===== src/rtl/spi_ram_arbiter.sv =====
// Two-requester arbiter in front of the single-port SPI command RAM.
// An address command locks the grant to its issuer until the matching data
// command arrives. Read data is routed back to the lock owner. Every wait is
// bounded by a timeout so that a stalled requester or RAM cannot hang the bus.
module spi_ram_arbiter #(
   parameter int LOCK_TIMEOUT = 16,  // idle cycles tolerated in LOCKED
   parameter int RD_TIMEOUT   = 8    // cycles tolerated in WAIT_RD
) (
   input  logic       clk,
   input  logic       rst_n,
   // requester 0
   input  logic [9:0] req0_cmd,
   input  logic       req0_valid,
   output logic       req0_ready,
   output logic       req0_rsp_valid,
   output logic [7:0] req0_rsp_data,
   output logic       req0_rsp_err,
   // requester 1
   input  logic [9:0] req1_cmd,
   input  logic       req1_valid,
   output logic       req1_ready,
   output logic       req1_rsp_valid,
   output logic [7:0] req1_rsp_data,
   output logic       req1_rsp_err,
   // RAM side
   output logic [9:0] ram_din,
   output logic       ram_rx_valid,
   input  logic [7:0] ram_dout,
   input  logic       ram_tx_valid,
   // status
   output logic       busy,
   output logic       owner
);

   localparam int CNT_MAX = (LOCK_TIMEOUT > RD_TIMEOUT) ? LOCK_TIMEOUT : RD_TIMEOUT;
   localparam int CW      = $clog2(CNT_MAX + 1);

   localparam logic [CW-1:0] LOCK_LAST = CW'(LOCK_TIMEOUT - 1);
   localparam logic [CW-1:0] RD_LAST   = CW'(RD_TIMEOUT - 1);
   localparam logic [CW-1:0] CNT_SAT   = CW'(CNT_MAX);

   // Opcode bit 0 separates address (0) from data (1) commands;
   // bit 1 separates write (0) from read (1).
   localparam logic [1:0] OP_WR_DATA = 2'b01;
   localparam logic [1:0] OP_RD_DATA = 2'b11;

   typedef enum logic [1:0] {
      ST_IDLE    = 2'd0,
      ST_LOCKED  = 2'd1,
      ST_WAIT_RD = 2'd2
   } state_t;

   state_t        state_q, state_d;
   logic          prio_q, prio_d;    // requester favoured on the next contention
   logic          owner_q, owner_d;
   logic          kind_q, kind_d;    // lock kind: 0 = write pair, 1 = read pair
   logic [CW-1:0] cnt_q, cnt_d;
   logic [9:0]    ram_din_q, ram_din_d;
   logic          ram_rx_valid_q, ram_rx_valid_d;
   logic [1:0]    rsp_valid_q, rsp_valid_d;
   logic [7:0]    rsp_data_q, rsp_data_d;
   logic          rsp_err_q, rsp_err_d;

   // Per-requester views so the arbitration logic can be indexed by id.
   logic [9:0] req_cmd      [2];
   logic [1:0] req_valid;
   logic [1:0] req_ready;
   logic [7:0] rsp_data_arr [2];
   logic [1:0] rsp_err_arr;

   logic [1:0] acc_vec;
   logic       accept;
   logic       acc_id;
   logic [9:0] acc_cmd;
   logic [1:0] acc_op;

   assign req_cmd[0]   = req0_cmd;
   assign req_cmd[1]   = req1_cmd;
   assign req_valid[0] = req0_valid;
   assign req_valid[1] = req1_valid;

   // Counter that stops at its maximum instead of wrapping.
   function automatic logic [CW-1:0] sat_inc(input logic [CW-1:0] v);
      return (v == CNT_SAT) ? v : v + CW'(1);
   endfunction

   // Ready: arbitration in IDLE, owner-only in LOCKED, nobody in WAIT_RD.
   always_comb begin
      req_ready = 2'b00;
      case (state_q)
         ST_IDLE: begin
            if (req_valid[0] && (!req_valid[1] || !prio_q)) begin
               req_ready[0] = 1'b1;
            end else if (req_valid[1]) begin
               req_ready[1] = 1'b1;
            end
         end
         ST_LOCKED: req_ready[owner_q] = 1'b1;
         default:   req_ready = 2'b00;
      endcase
   end

   // At most one handshake per cycle because ready is one-hot or zero.
   assign acc_vec = req_valid & req_ready;
   assign accept  = |acc_vec;
   assign acc_id  = acc_vec[1];
   assign acc_cmd = acc_id ? req_cmd[1] : req_cmd[0];
   assign acc_op  = acc_cmd[9:8];

   // Next-state, forwarding and response generation.
   always_comb begin
      state_d        = state_q;
      prio_d         = prio_q;
      owner_d        = owner_q;
      kind_d         = kind_q;
      cnt_d          = cnt_q;
      ram_din_d      = ram_din_q;
      ram_rx_valid_d = 1'b0;
      rsp_valid_d    = 2'b00;
      rsp_data_d     = 8'h00;
      rsp_err_d      = 1'b0;

      case (state_q)
         ST_IDLE: begin
            if (accept) begin
               prio_d = ~acc_id;
               if (!acc_op[0]) begin
                  // Address command opens a locked pair.
                  ram_din_d      = acc_cmd;
                  ram_rx_valid_d = 1'b1;
                  owner_d        = acc_id;
                  kind_d         = acc_op[1];
                  cnt_d          = '0;
                  state_d        = ST_LOCKED;
               end else begin
                  // Data command without a preceding address: swallow it.
                  rsp_valid_d[acc_id] = 1'b1;
                  rsp_err_d           = 1'b1;
               end
            end
         end

         ST_LOCKED: begin
            if (accept) begin
               cnt_d = '0;
               if (!acc_op[0]) begin
                  // Re-address: forward and adopt the new pair kind.
                  ram_din_d      = acc_cmd;
                  ram_rx_valid_d = 1'b1;
                  kind_d         = acc_op[1];
               end else if (acc_op == OP_WR_DATA && !kind_q) begin
                  ram_din_d      = acc_cmd;
                  ram_rx_valid_d = 1'b1;
                  state_d        = ST_IDLE;
               end else if (acc_op == OP_RD_DATA && kind_q) begin
                  ram_din_d      = acc_cmd;
                  ram_rx_valid_d = 1'b1;
                  state_d        = ST_WAIT_RD;
               end else begin
                  // Data op that does not match the open pair.
                  rsp_valid_d[acc_id] = 1'b1;
                  rsp_err_d           = 1'b1;
               end
            end else if (cnt_q >= LOCK_LAST) begin
               // Owner went quiet: drop the lock silently.
               cnt_d   = '0;
               state_d = ST_IDLE;
            end else begin
               cnt_d = sat_inc(cnt_q);
            end
         end

         ST_WAIT_RD: begin
            if (ram_tx_valid) begin
               rsp_valid_d[owner_q] = 1'b1;
               rsp_data_d           = ram_dout;
               cnt_d                = '0;
               state_d              = ST_IDLE;
            end else if (cnt_q >= RD_LAST) begin
               rsp_valid_d[owner_q] = 1'b1;
               rsp_err_d            = 1'b1;
               cnt_d                = '0;
               state_d              = ST_IDLE;
            end else begin
               cnt_d = sat_inc(cnt_q);
            end
         end

         default: begin
            cnt_d   = '0;
            state_d = ST_IDLE;
         end
      endcase
   end

   // State and output registers; reset drops any pending response.
   always_ff @(posedge clk or negedge rst_n) begin
      if (!rst_n) begin
         state_q        <= ST_IDLE;
         prio_q         <= 1'b0;
         owner_q        <= 1'b0;
         kind_q         <= 1'b0;
         cnt_q          <= '0;
         ram_din_q      <= 10'h000;
         ram_rx_valid_q <= 1'b0;
         rsp_valid_q    <= 2'b00;
         rsp_data_q     <= 8'h00;
         rsp_err_q      <= 1'b0;
      end else begin
         state_q        <= state_d;
         prio_q         <= prio_d;
         owner_q        <= owner_d;
         kind_q         <= kind_d;
         cnt_q          <= cnt_d;
         ram_din_q      <= ram_din_d;
         ram_rx_valid_q <= ram_rx_valid_d;
         rsp_valid_q    <= rsp_valid_d;
         rsp_data_q     <= rsp_data_d;
         rsp_err_q      <= rsp_err_d;
      end
   end

   // Response payload is shared; each requester only sees it with its own pulse.
   generate
      for (genvar gi = 0; gi < 2; gi++) begin : g_rsp
         assign rsp_data_arr[gi] = rsp_valid_q[gi] ? rsp_data_q : 8'h00;
         assign rsp_err_arr[gi]  = rsp_valid_q[gi] & rsp_err_q;
      end
   endgenerate

   assign req0_ready     = req_ready[0];
   assign req1_ready     = req_ready[1];
   assign req0_rsp_valid = rsp_valid_q[0];
   assign req1_rsp_valid = rsp_valid_q[1];
   assign req0_rsp_data  = rsp_data_arr[0];
   assign req1_rsp_data  = rsp_data_arr[1];
   assign req0_rsp_err   = rsp_err_arr[0];
   assign req1_rsp_err   = rsp_err_arr[1];

   assign ram_din      = ram_din_q;
   assign ram_rx_valid = ram_rx_valid_q;
   assign busy         = (state_q != ST_IDLE);
   assign owner        = owner_q;

endmodule


===== config.mk =====
export PLATFORM = ihp-sg13g2
export DESIGN_NAME = spi_ram_arbiter
export DESIGN_NICKNAME = d
export VERILOG_FILES = /design/src/rtl/spi_ram_arbiter.sv
export SDC_FILE = /design/constraint.sdc
export NUM_CORES = 1
export LEC_CHECK = 0
export BUFFER_PORTS_ARGS = -buffer_cell sg13g2_buf_4
export CAP_MARGIN = 10
export CORE_MARGIN = 20
export CORE_UTILIZATION = 25
export CTS_CLUSTER_DIAMETER = 100
export CTS_CLUSTER_SIZE = 5
export DETAILED_ROUTE_END_ITERATION = 12
export SYNTH_ARGS = -nofsm -noshare
export SYNTH_HDL_FRONTEND = slang
export SYNTH_SLANG_ARGS = --single-unit

===== constraint.sdc =====
create_clock -name clk -period 3.6 [get_ports clk]
set_input_delay 0.72 -clock clk [delete_from_list [all_inputs] [get_ports clk]]
set_output_delay 0.72 -clock clk [all_outputs]
set_load 0.01 [all_outputs]

==> key figures, run 1 <==
Timing
  – Minimum clock period: 1.97 ns
  – Final Setup Violations: 0
  – Max Clk Rate: 508 MHz
  – Post-route setup TNS: 0 ns
  – RSZ-0062 raised after global routing: false
  – Slew HR: 89.4%
  – Max-fanout violation count: 0
  – Pins Over Slew Limit: 0
  – Hold Fails Final Rpt: 0
  – Worst slew pin tran: 0.266 ns
  – Final period util: 54.7%
  – Clock skew: 0.00558 ns

Floorplan
  – Tapcells: 0
  – Die ar.: 22700 um^2
  – Chip height: 151 um
  – Initial Utilization: 26.2%
  – Cell Rows: 28
  – Width of the die: 151 um
  – IO Pins: 68
  – Core region area: 11700 um^2

Clock tree
  – Max Root-Sink Buffers: 2
  – CTS tree: done
  – Setup Fix Bufs, Post-CTS: 0
  – Hold_buf cts: 0
  – CTS H-tree depth: 3
  – Total CTS buffers: 9
  – CTS clk-pin slew, worst paths: 0.04 ns
  – CTS resizes: 0
  – Clock Sinks: 31
  – Worst-Skew Late Latency: 0.22 ns
  – Root Driver: buf_4

Critical path
  – Worst Path Max Fanout: 8
  – Critical path class: primary input to register
  – Worst Path Required: 3.68 ns
  – Crit path capture type: register
  – Setup crit start kind: primary input
  – Critical Path AT: 2.05 ns

Yosys
  – Post-synthesis sequential area ratio: 49.6%
  – Post-synthesis net count: 212
  – Post-synth cell types: 26
  – Syn avg cell area: 17.1 um^2
  – Synth warn: 1
  – Cell Area, Synth: 3060 um^2
  – Synth Register Bits: 31
  – Cells after synthesis: 179

Drt
  – WL Metal3: 3.23 mm
  – WL final: 7.12 mm
  – Final ANT Viol Nets: 0
  – DR vias/cell: 5.62
  – DRT Pass-1 Iters: 4
  – Metal2 Wirelength: 3.79 mm
  – Avg WL per Cell: 27.4 um
  – Metal4 WL: 94 um
  – Total number of vias: 1461
  – DRC: 0
  – Starting DRC count in detailed routing: 82

Run status
  – Status: complete, no violations

Global routing
  – Gr usage total: 4.44%
  – Number of global-route vias before repair: 1591
  – Largest net degree at the start of global routing: 9
  – Initial antenna violation count: 0
  – Remaining Overflow, GRT: 0
  – Global-route wire length before repair: 10.7 mm

Cells and area
  – Fin util: 35.8%
  – ANT cells: 0
  – Share of layout cells above drive strength 1: 30.0%
  – Area Overhead vs Synth: 36.9%
  – Nets: 294

Placed design
  – Detailed placement HPWL: 5.87 mm
  – Placer Congestion: 0.496
  – Buffers on Ports: 67

Run
  – Max-cap viol count: 0

Power
  – Power Total: 1330 uW
  – Leak pwr: 0.497 uW
  – VDD IR max: 0.00224 V
  – Power per cell area: 318 nW/um^2

Worst hold path
  – Hold Path Class: register to register
per-layer routing:
metal,GRT usage [%],share of wire [%],up-vias
Metal5,0,0,-
Metal4,0,1.3,0
Metal3,6.97,45,16
Metal2,11.3,53,647
Metal1,-,-,798
sequential cells by signal (all words and copies together) (netlist names):
name and cells:
ram_din 10, prio_q 1, rsp_data_q 8, rsp_err_q 1
cnt_q 4, ram_rx_valid 1, owner 1, kind_q 1
rsp_valid_q 2, state_q 2
final timing paths:
check	depth (start not counted)	to	slack, ns	from
max in group asynchronous	3	ram_din[6]$_DFFE_PN0P_	2.41	rst_n
worst max-delay path	8	cnt_q[2]$_DFFE_PN0P_	1.63	req0_valid
worst max register to register	7	cnt_q[2]$_DFFE_PN0P_	1.86	owner$_DFFE_PN0P_
min in group asynchronous	1	ram_din[0]$_DFFE_PN0P_	0.68	rst_n
worst min register to register	2	cnt_q[2]$_DFFE_PN0P_	0.30	cnt_q[2]$_DFFE_PN0P_
worst min-delay path	2	cnt_q[2]$_DFFE_PN0P_	0.30	cnt_q[2]$_DFFE_PN0P_
per-stage QoR:
stage,cell area (um^2),hold slack (ns),instances,worst slack [ns]
CTS,4190,0.295,260,1.64
floorplan,3060,0.265,179,1.80
global placement,4050,0.285,250,1.45
detailed placement,4050,0.282,250,1.41
global route,4190,0.311,260,1.53
finish,4190,0.299,260,1.63
report_power, final:
group          switching (uW)  total, uW  internal (uW)
Combinational             221        481            260
Clock                    83.5        176           92.1
Sequential               54.6        673            619
Total                     360       1330            971
placed cells by master (no fill, tap or decap), types with 5 or more instances in the layout:
cell | synthesis | routed
a221oi_1 | 5 | 5
mux2_1 | 19 | 19
a21oi_1 | 7 | 7
nand2_1 | 10 | 10
buf_1 | 4 | 10
dfrbpq_1 | 31 | 31
nor2_1 | 14 | 14
inv_1 | 11 | 12
and2_1 | 32 | 32
nand2b_1 | 5 | 5
o21ai_1 | 11 | 11
buf_4 | 1 | 76
cell families (layout without fill, tap and decap cells):
kind of cell / after synthesis / after routing / share of synthesized area (%)
compound gates: 30 / 30 / 10.4
xor+xnor: 4 / 4 / 1.90
buf+inv: 17 / 98 / 3.68
flops: 31 / 31 / 49.6
mux: 20 / 20 / 11.9
simple gates: 77 / 77 / 22.5
final cells by class:
cell class,instances,area [um^2]
inverter,11,59.9
timing repair buffer,77,1050
multi-input combinational,131,1430
sequential,31,1520
clock buffer,9,131
clock inverter,1,5.44
fill,751,7500
worst max-delay path, stage by stage:
cell	delay, ns
buf_4	0.06
nor2b_2	0.08
a221oi_1	0.24
buf_1	0.23
mux2_2	0.27
o21ai_1	0.24
a21oi_1	0.12
a221oi_1	0.09
synthesized netlist by cell type (all sizes together):
cell	count	area share, %
xnor2	2	0.95
a21o	3	1.2
dfrbpq	31	50
mux2	20	12
buf	6	1.7
nor2b	3	1.0
nand3b	4	1.7
nor2	14	3.3
nor3	2	0.59
and3	1	0.42
and2	32	9.5
nand4	2	0.71
xor2	2	0.95
a221oi	5	2.4
nand2b	5	1.5
a22oi	4	1.4
or3	2	0.83
inv	11	2.0
nand3	2	0.59
nand2	10	2.4
a21oi	7	2.1
o21ai	11	3.3
Note: power is estimated with default switching activity, not from simulation.
==> inputs of run 2 (changes only) <==
- ABC_AREA: unset -> 1
- clock period: 3.6 -> 2 ns (I/O delays scaled with it)
==> key figures, run 2 <==
Run status
  – Status: complete, no violations

Yosys
  – Synth Register Bits: 31
  – Cell Area, Synth: 2970 um^2
  – Synth top area share: 51.1%
  – Post-synthesis net count: 242
  – Cells after synthesis: 209
  – Post-synthesis sequential area ratio: 51.1%
  – Syn avg cell area: 14.2 um^2
  – Post-synth top area cell: dfrbpq_1
  – Top post-synthesis cells by area: dfrbpq_1 (51%), nand2_1 (12%), o21ai_1 (6.7%)
  – Top-count cell post-synth: nand2_1
  – Synth warn: 1
  – Post-synth cell types: 21
  – Ys flop type: dfrbpq_1
  – Top cells by count, synth: nand2_1 (48), inv_1 (32), dfrbpq_1 (31)

Critical path
  – Worst Path Required: 2.11 ns
  – Reg2Reg Setup Slack: 0.39 ns
  – Worst Path Max Fanout: 7
  – Critical path class: register to register
  – Critical Path AT: 1.71 ns
  – Crit path capture type: register
  – Setup crit start kind: register

Timing
  – Final Setup Violations: 0
  – Final period util: 80.3%
  – Max-fanout violation count: 0
  – Hold Fails Final Rpt: 0
  – Pins Over Slew Limit: 0
  – Slew HR: 90.8%
  – Clock skew: 0.00296 ns
  – RSZ-0062 raised after global routing: false
  – Post-route setup TNS: 0 ns
  – Max Clk Rate: 622 MHz
  – Worst slew pin tran: 0.231 ns
  – Minimum clock period: 1.61 ns

Clock tree
  – Root Driver: buf_4
  – CTS tree: done
  – Total CTS buffers: 9
  – CTS clk-pin slew, worst paths: 0.04 ns
  – Hold_buf cts: 0
  – Setup Fix Bufs, Post-CTS: 0
  – Max Root-Sink Buffers: 2
  – Clock Sinks: 31
  – CTS resizes: 0
  – CTS H-tree depth: 3
  – Worst-Skew Late Latency: 0.22 ns

Floorplan
  – IO Pins: 68
  – Core region area: 11500 um^2
  – Chip height: 149 um
  – Cell Rows: 28
  – Initial Utilization: 25.9%
  – Width of the die: 149 um
  – Die ar.: 22200 um^2
  – Tapcells: 0

Power
  – Power per cell area: 534 nW/um^2
  – Power Total: 2190 uW
  – VDD IR max: 0.00715 V
  – Leak pwr: 0.485 uW

Drt
  – Metal2 Wirelength: 3.42 mm
  – Metal4 WL: 25 um
  – Starting DRC count in detailed routing: 41
  – DR vias/cell: 5.05
  – DRC: 0
  – Total number of vias: 1476
  – Final ANT Viol Nets: 0
  – DRT Pass-1 Iters: 4
  – Avg WL per Cell: 23.0 um
  – WL Metal3: 3.27 mm
  – WL final: 6.72 mm

Global routing
  – Initial antenna violation count: 0
  – Global-route wire length before repair: 10.0 mm
  – Largest net degree at the start of global routing: 9
  – Remaining Overflow, GRT: 0
  – Gr usage total: 4.28%
  – Number of global-route vias before repair: 1520

Cells and area
  – Area Overhead vs Synth: 38.0%
  – Most frequent cells in the layout: buf_4 (76), nand2_1 (48), inv_1 (33)
  – Share of layout cells above drive strength 1: 32.2%
  – Commonest non-fill, non-tap cell in the layout: buf_4
  – ANT cells: 0
  – Nets: 326
  – Max FFs per register: 10
  – Fill cells: 759

Placed design
  – Placer Congestion: 0.538
  – Detailed placement HPWL: 5.61 mm
  – Buffers on Ports: 67

Run
  – Max-cap viol count: 0

Worst hold path
  – Hold Path Class: register to register
==> run 2: cell count changes after synthesis, sizes merged, moves of 3 or more <==
cell / before / now
nor2b: 3 / 9
nand2b: 5 / 10
mux2: 20 / 0
a22oi: 4 / 0
o21ai: 11 / 22
a21o: 3 / 0
a221oi: 5 / 0
and2: 32 / 1
inv: 11 / 34
nand2: 10 / 60
nand3b: 4 / 0
nand3: 2 / 10
==> run 2: where the power goes <==
| part | total, uW | internal (uW) | switching (uW) |
|---|---|---|---|
| clock | 310 | 166 | 144 |
| combinational | 691 | 315 | 376 |
| sequential | 1190 | 1110 | 78.1 |
==> run 2: stage by stage <==
| step | worst slack [ns] | cells | hold WS, ns | area (um^2) | utilization, % |
|---|---|---|---|---|---|
| floorplan | 0.507 | 209 | 0.268 | 2970 | - |
| global placement | 0.290 | 282 | 0.285 | 3960 | 34.5 |
| detailed placement | 0.229 | 282 | 0.286 | 3960 | 34.5 |
| CTS | 0.394 | 292 | 0.296 | 4100 | 35.7 |
| global route | 0.217 | 292 | 0.298 | 4100 | 35.7 |
| finish | 0.393 | 292 | 0.291 | 4100 | 35.7 |
==> run 2: critical path, cell delays in order (launching register included) <==
cell and delay [ns]:
dfrbpq_1 0.26, inv_2 0.05, nor2_2 0.11, nand2_2 0.07, nand2_2 0.06, nand2_2 0.12
nand2_2 0.07, nand2_1 0.08, nor2_2 0.13, nand2_2 0.09, nand2b_1 0.06, nand2_2 0.09
buf_1 0.15, inv_1 0.06, nand2_1 0.05, nand2_1 0.03
==> run 2: worst paths after layout <==
path / start / to / cells after the start
min reg2reg: ram_din[6]$_DFFE_PN0P_ / ram_din[6]$_DFFE_PN0P_ / 2
max reg2reg: state_q[0]$_DFFE_PN0P_ / ram_din[9]$_DFFE_PN0P_ / 15
max in group asynchronous: rst_n / rsp_data_q[1]$_DFF_PN0_ / 3
max: state_q[0]$_DFFE_PN0P_ / ram_din[9]$_DFFE_PN0P_ / 15
min in group asynchronous: rst_n / ram_din[7]$_DFFE_PN0P_ / 1
min: ram_din[6]$_DFFE_PN0P_ / ram_din[6]$_DFFE_PN0P_ / 2
==> run 2: kinds of logic after synthesis <==
group                  Yosys count  share of synthesized area, %
DFF                             31                          51.1
buffers and inverters           39                          8.49
and+or+nand+nor                109                          31.2
AOI/OAI and AO/OA               30                          9.16
==> run 2: final cells by class <==
class                           instances  area [um^2]  share of cell area, %
Clock inverter                          1         5.44                  0.133
Multi-Input combinational cell        139         1200                   29.3
Timing Repair Buffer                   78         1050                   25.7
Sequential cell                        31         1520                   37.1
Inverter                               34          192                   4.69
Clock buffer                            9          131                   3.19
==> run 2: routing by layer <==
layer | part of all wire [%] | GRT usage (%)
Metal5 | 0 | 0
Metal4 | 0.37 | 0
Metal3 | 49 | 7.58
Metal2 | 51 | 9.78
==> inputs of run 3 (changes only) <==
- clock period: 2 -> 1.6 ns (I/O delays scaled with it)
==> key figures, run 3 (same netlist as run 2, synthesis figures left out) <==
Run status
  – Status: complete, no violations

Critical path
  – Critical path class: register to register
  – Buffers plus inverters on the worst setup path: 2
  – Worst-path cell chain: inv_2, nor2_2, nand2_2, nand2_2, nand3_1, nand2_1, nor2_2, buf_1, nor2_1, nor2_1, nor2_1, nor3_1
  – Worst Path Required: 1.71 ns
  – Setup crit start kind: register
  – CP most frequent cell: nor2_1
  – Crit path capture type: register
  – CP top delay family: simple AND/OR/NAND/NOR gates
  – Worst Path Max Fanout: 5
  – Critical Path AT: 1.59 ns
  – CP max stage delay: 0.23 ns
  – Slowest cell on crit path: dfrbpq_2

Cells and area
  – ANT cells: 0
  – Share of layout cells above drive strength 1: 33.3%
  – Most frequent cells in the layout: buf_4 (76), nand2_1 (48), inv_1 (33)
  – Fill cells: 760
  – Commonest non-fill, non-tap cell in the layout: buf_4
  – Max FFs per register: 10
  – Nets: 328
  – Multi-input combinational cell area: 1210 um^2
  – Area Overhead vs Synth: 38.9%
  – Register area: 1520 um^2
  – Post-route insts no fill: 294

Placed design
  – Placer Congestion: 0.534
  – Buffers on Ports: 67
  – Detailed placement HPWL: 5.73 mm
  – Placed insts: 284
  – Pre-CTS WS: -0.0626 ns

Drt
  – Total number of vias: 1547
  – DRT Pass-1 Iters: 4
  – Avg WL per Cell: 23.3 um
  – Metal2 Wirelength: 3.36 mm
  – WL Metal3: 3.37 mm
  – Starting DRC count in detailed routing: 67
  – Final ANT Viol Nets: 0
  – DR vias/cell: 5.26
  – Metal4 WL: 115 um
  – DRC: 0
  – WL final: 6.84 mm

Global routing
  – Gr usage total: 4.33%
  – Initial antenna violation count: 0
  – Remaining Overflow, GRT: 0
  – Global-route wire length before repair: 10.2 mm
  – Largest net degree at the start of global routing: 9
  – Number of global-route vias before repair: 1610

Worst hold path
  – Hold Path Class: primary input to register

Clock tree
  – Hold_buf cts: 0
  – Worst-Skew Late Latency: 0.22 ns
  – CTS clk-pin slew, worst paths: 0.04 ns
  – Root Driver: buf_4
  – Setup Fix Bufs, Post-CTS: 0
  – Max Root-Sink Buffers: 2
  – Clock Sinks: 31
  – CTS H-tree depth: 3
  – CTS tree: done
  – Total CTS buffers: 9

Floorplan
  – Initial Utilization: 25.9%
  – Core region area: 11500 um^2
  – Cell Rows: 28
  – IO Pins: 68
  – Chip height: 149 um
  – Width of the die: 149 um
  – Tapcells: 0
  – Die ar.: 22200 um^2

Timing
  – Clock skew: 0.00461 ns
  – Final Setup Violations: 0
  – Hold Fails Final Rpt: 0
  – Crit path setup slack, layout: 0.115 ns
  – Max-fanout violation count: 0
  – Final period util: 92.8%
  – Pins Over Slew Limit: 0
  – Minimum clock period: 1.48 ns
  – RSZ-0062 raised after global routing: false
  – Max Clk Rate: 673 MHz
  – Worst slew pin tran: 0.230 ns
  – Slew HR: 90.8%

Power
  – Leak pwr: 0.486 uW
  – VDD IR max: 0.00806 V
  – Power per cell area: 669 nW/um^2

Run
  – Max-cap viol count: 0
==> run 3: metal layers <==
layer,GRT usage [%],vias up,part of all wire (%)
Metal2,10.0,679,49
Metal3,7.58,25,49
Metal5,0,-,0
Metal4,0,0,1.7
Metal1,-,843,-
==> run 3: stage by stage <==
stage | instance area [um^2] | total power, uW | setup TNS (ns) | hold WS [ns] | util [%]
2_1_floorplan | 2970 | 1960 | 0 | 0.268 | -
3_3_place_gp | 3980 | 2380 | 0 | 0.281 | 34.7
3_5_place_dp | 3980 | 2390 | -0.0742 | 0.290 | 34.7
4_1_cts | 4120 | 2780 | 0 | 0.234 | 35.9
5_1_grt | 4130 | 2920 | 0 | 0.220 | 35.9
6_report | 4130 | 2760 | 0 | 0.245 | 35.9
==> run 3: path summary, 6_finish.rpt <==
| kind | startpoint | endpoint | slack (ns) | depth (start not counted) |
|---|---|---|---|---|
| max | state_q[0]$_DFFE_PN0P_ | cnt_q[1]$_DFFE_PN0P_ | 0.12 | 12 |
| min in group asynchronous | rst_n | cnt_q[1]$_DFFE_PN0P_ | 0.30 | 1 |
| min reg2reg | ram_din[6]$_DFFE_PN0P_ | ram_din[6]$_DFFE_PN0P_ | 0.29 | 2 |
| min | ram_dout[2] | rsp_data_q[2]$_DFF_PN0_ | 0.25 | 2 |
| max reg2reg | state_q[0]$_DFFE_PN0P_ | cnt_q[1]$_DFFE_PN0P_ | 0.12 | 12 |
| max in group asynchronous | rst_n | ram_din[6]$_DFFE_PN0P_ | 1.01 | 2 |
==> run 3: where the power goes <==
group          internal [uW]  switching [uW]  total (uW)
sequential              1390             105        1490
clock                    207             179         387
combinational            404             477         881
total                   2000             761        2760
==> run 3: repair_timing <==
action	4_1_cts	5_1_grt
gates resized for setup	0	2
endpoints found under the setup margin	0	9
hold endpoints to repair	0	0
==> run 3: area by class of cell <==
class	instances	area share [%]
Clock buffer	9	3.17
Clock inverter	1	0.132
Inverter	34	4.66
Multi-Input combinational cell	139	29.2
Sequential cell	31	36.9
Timing Repair Buffer	80	25.9
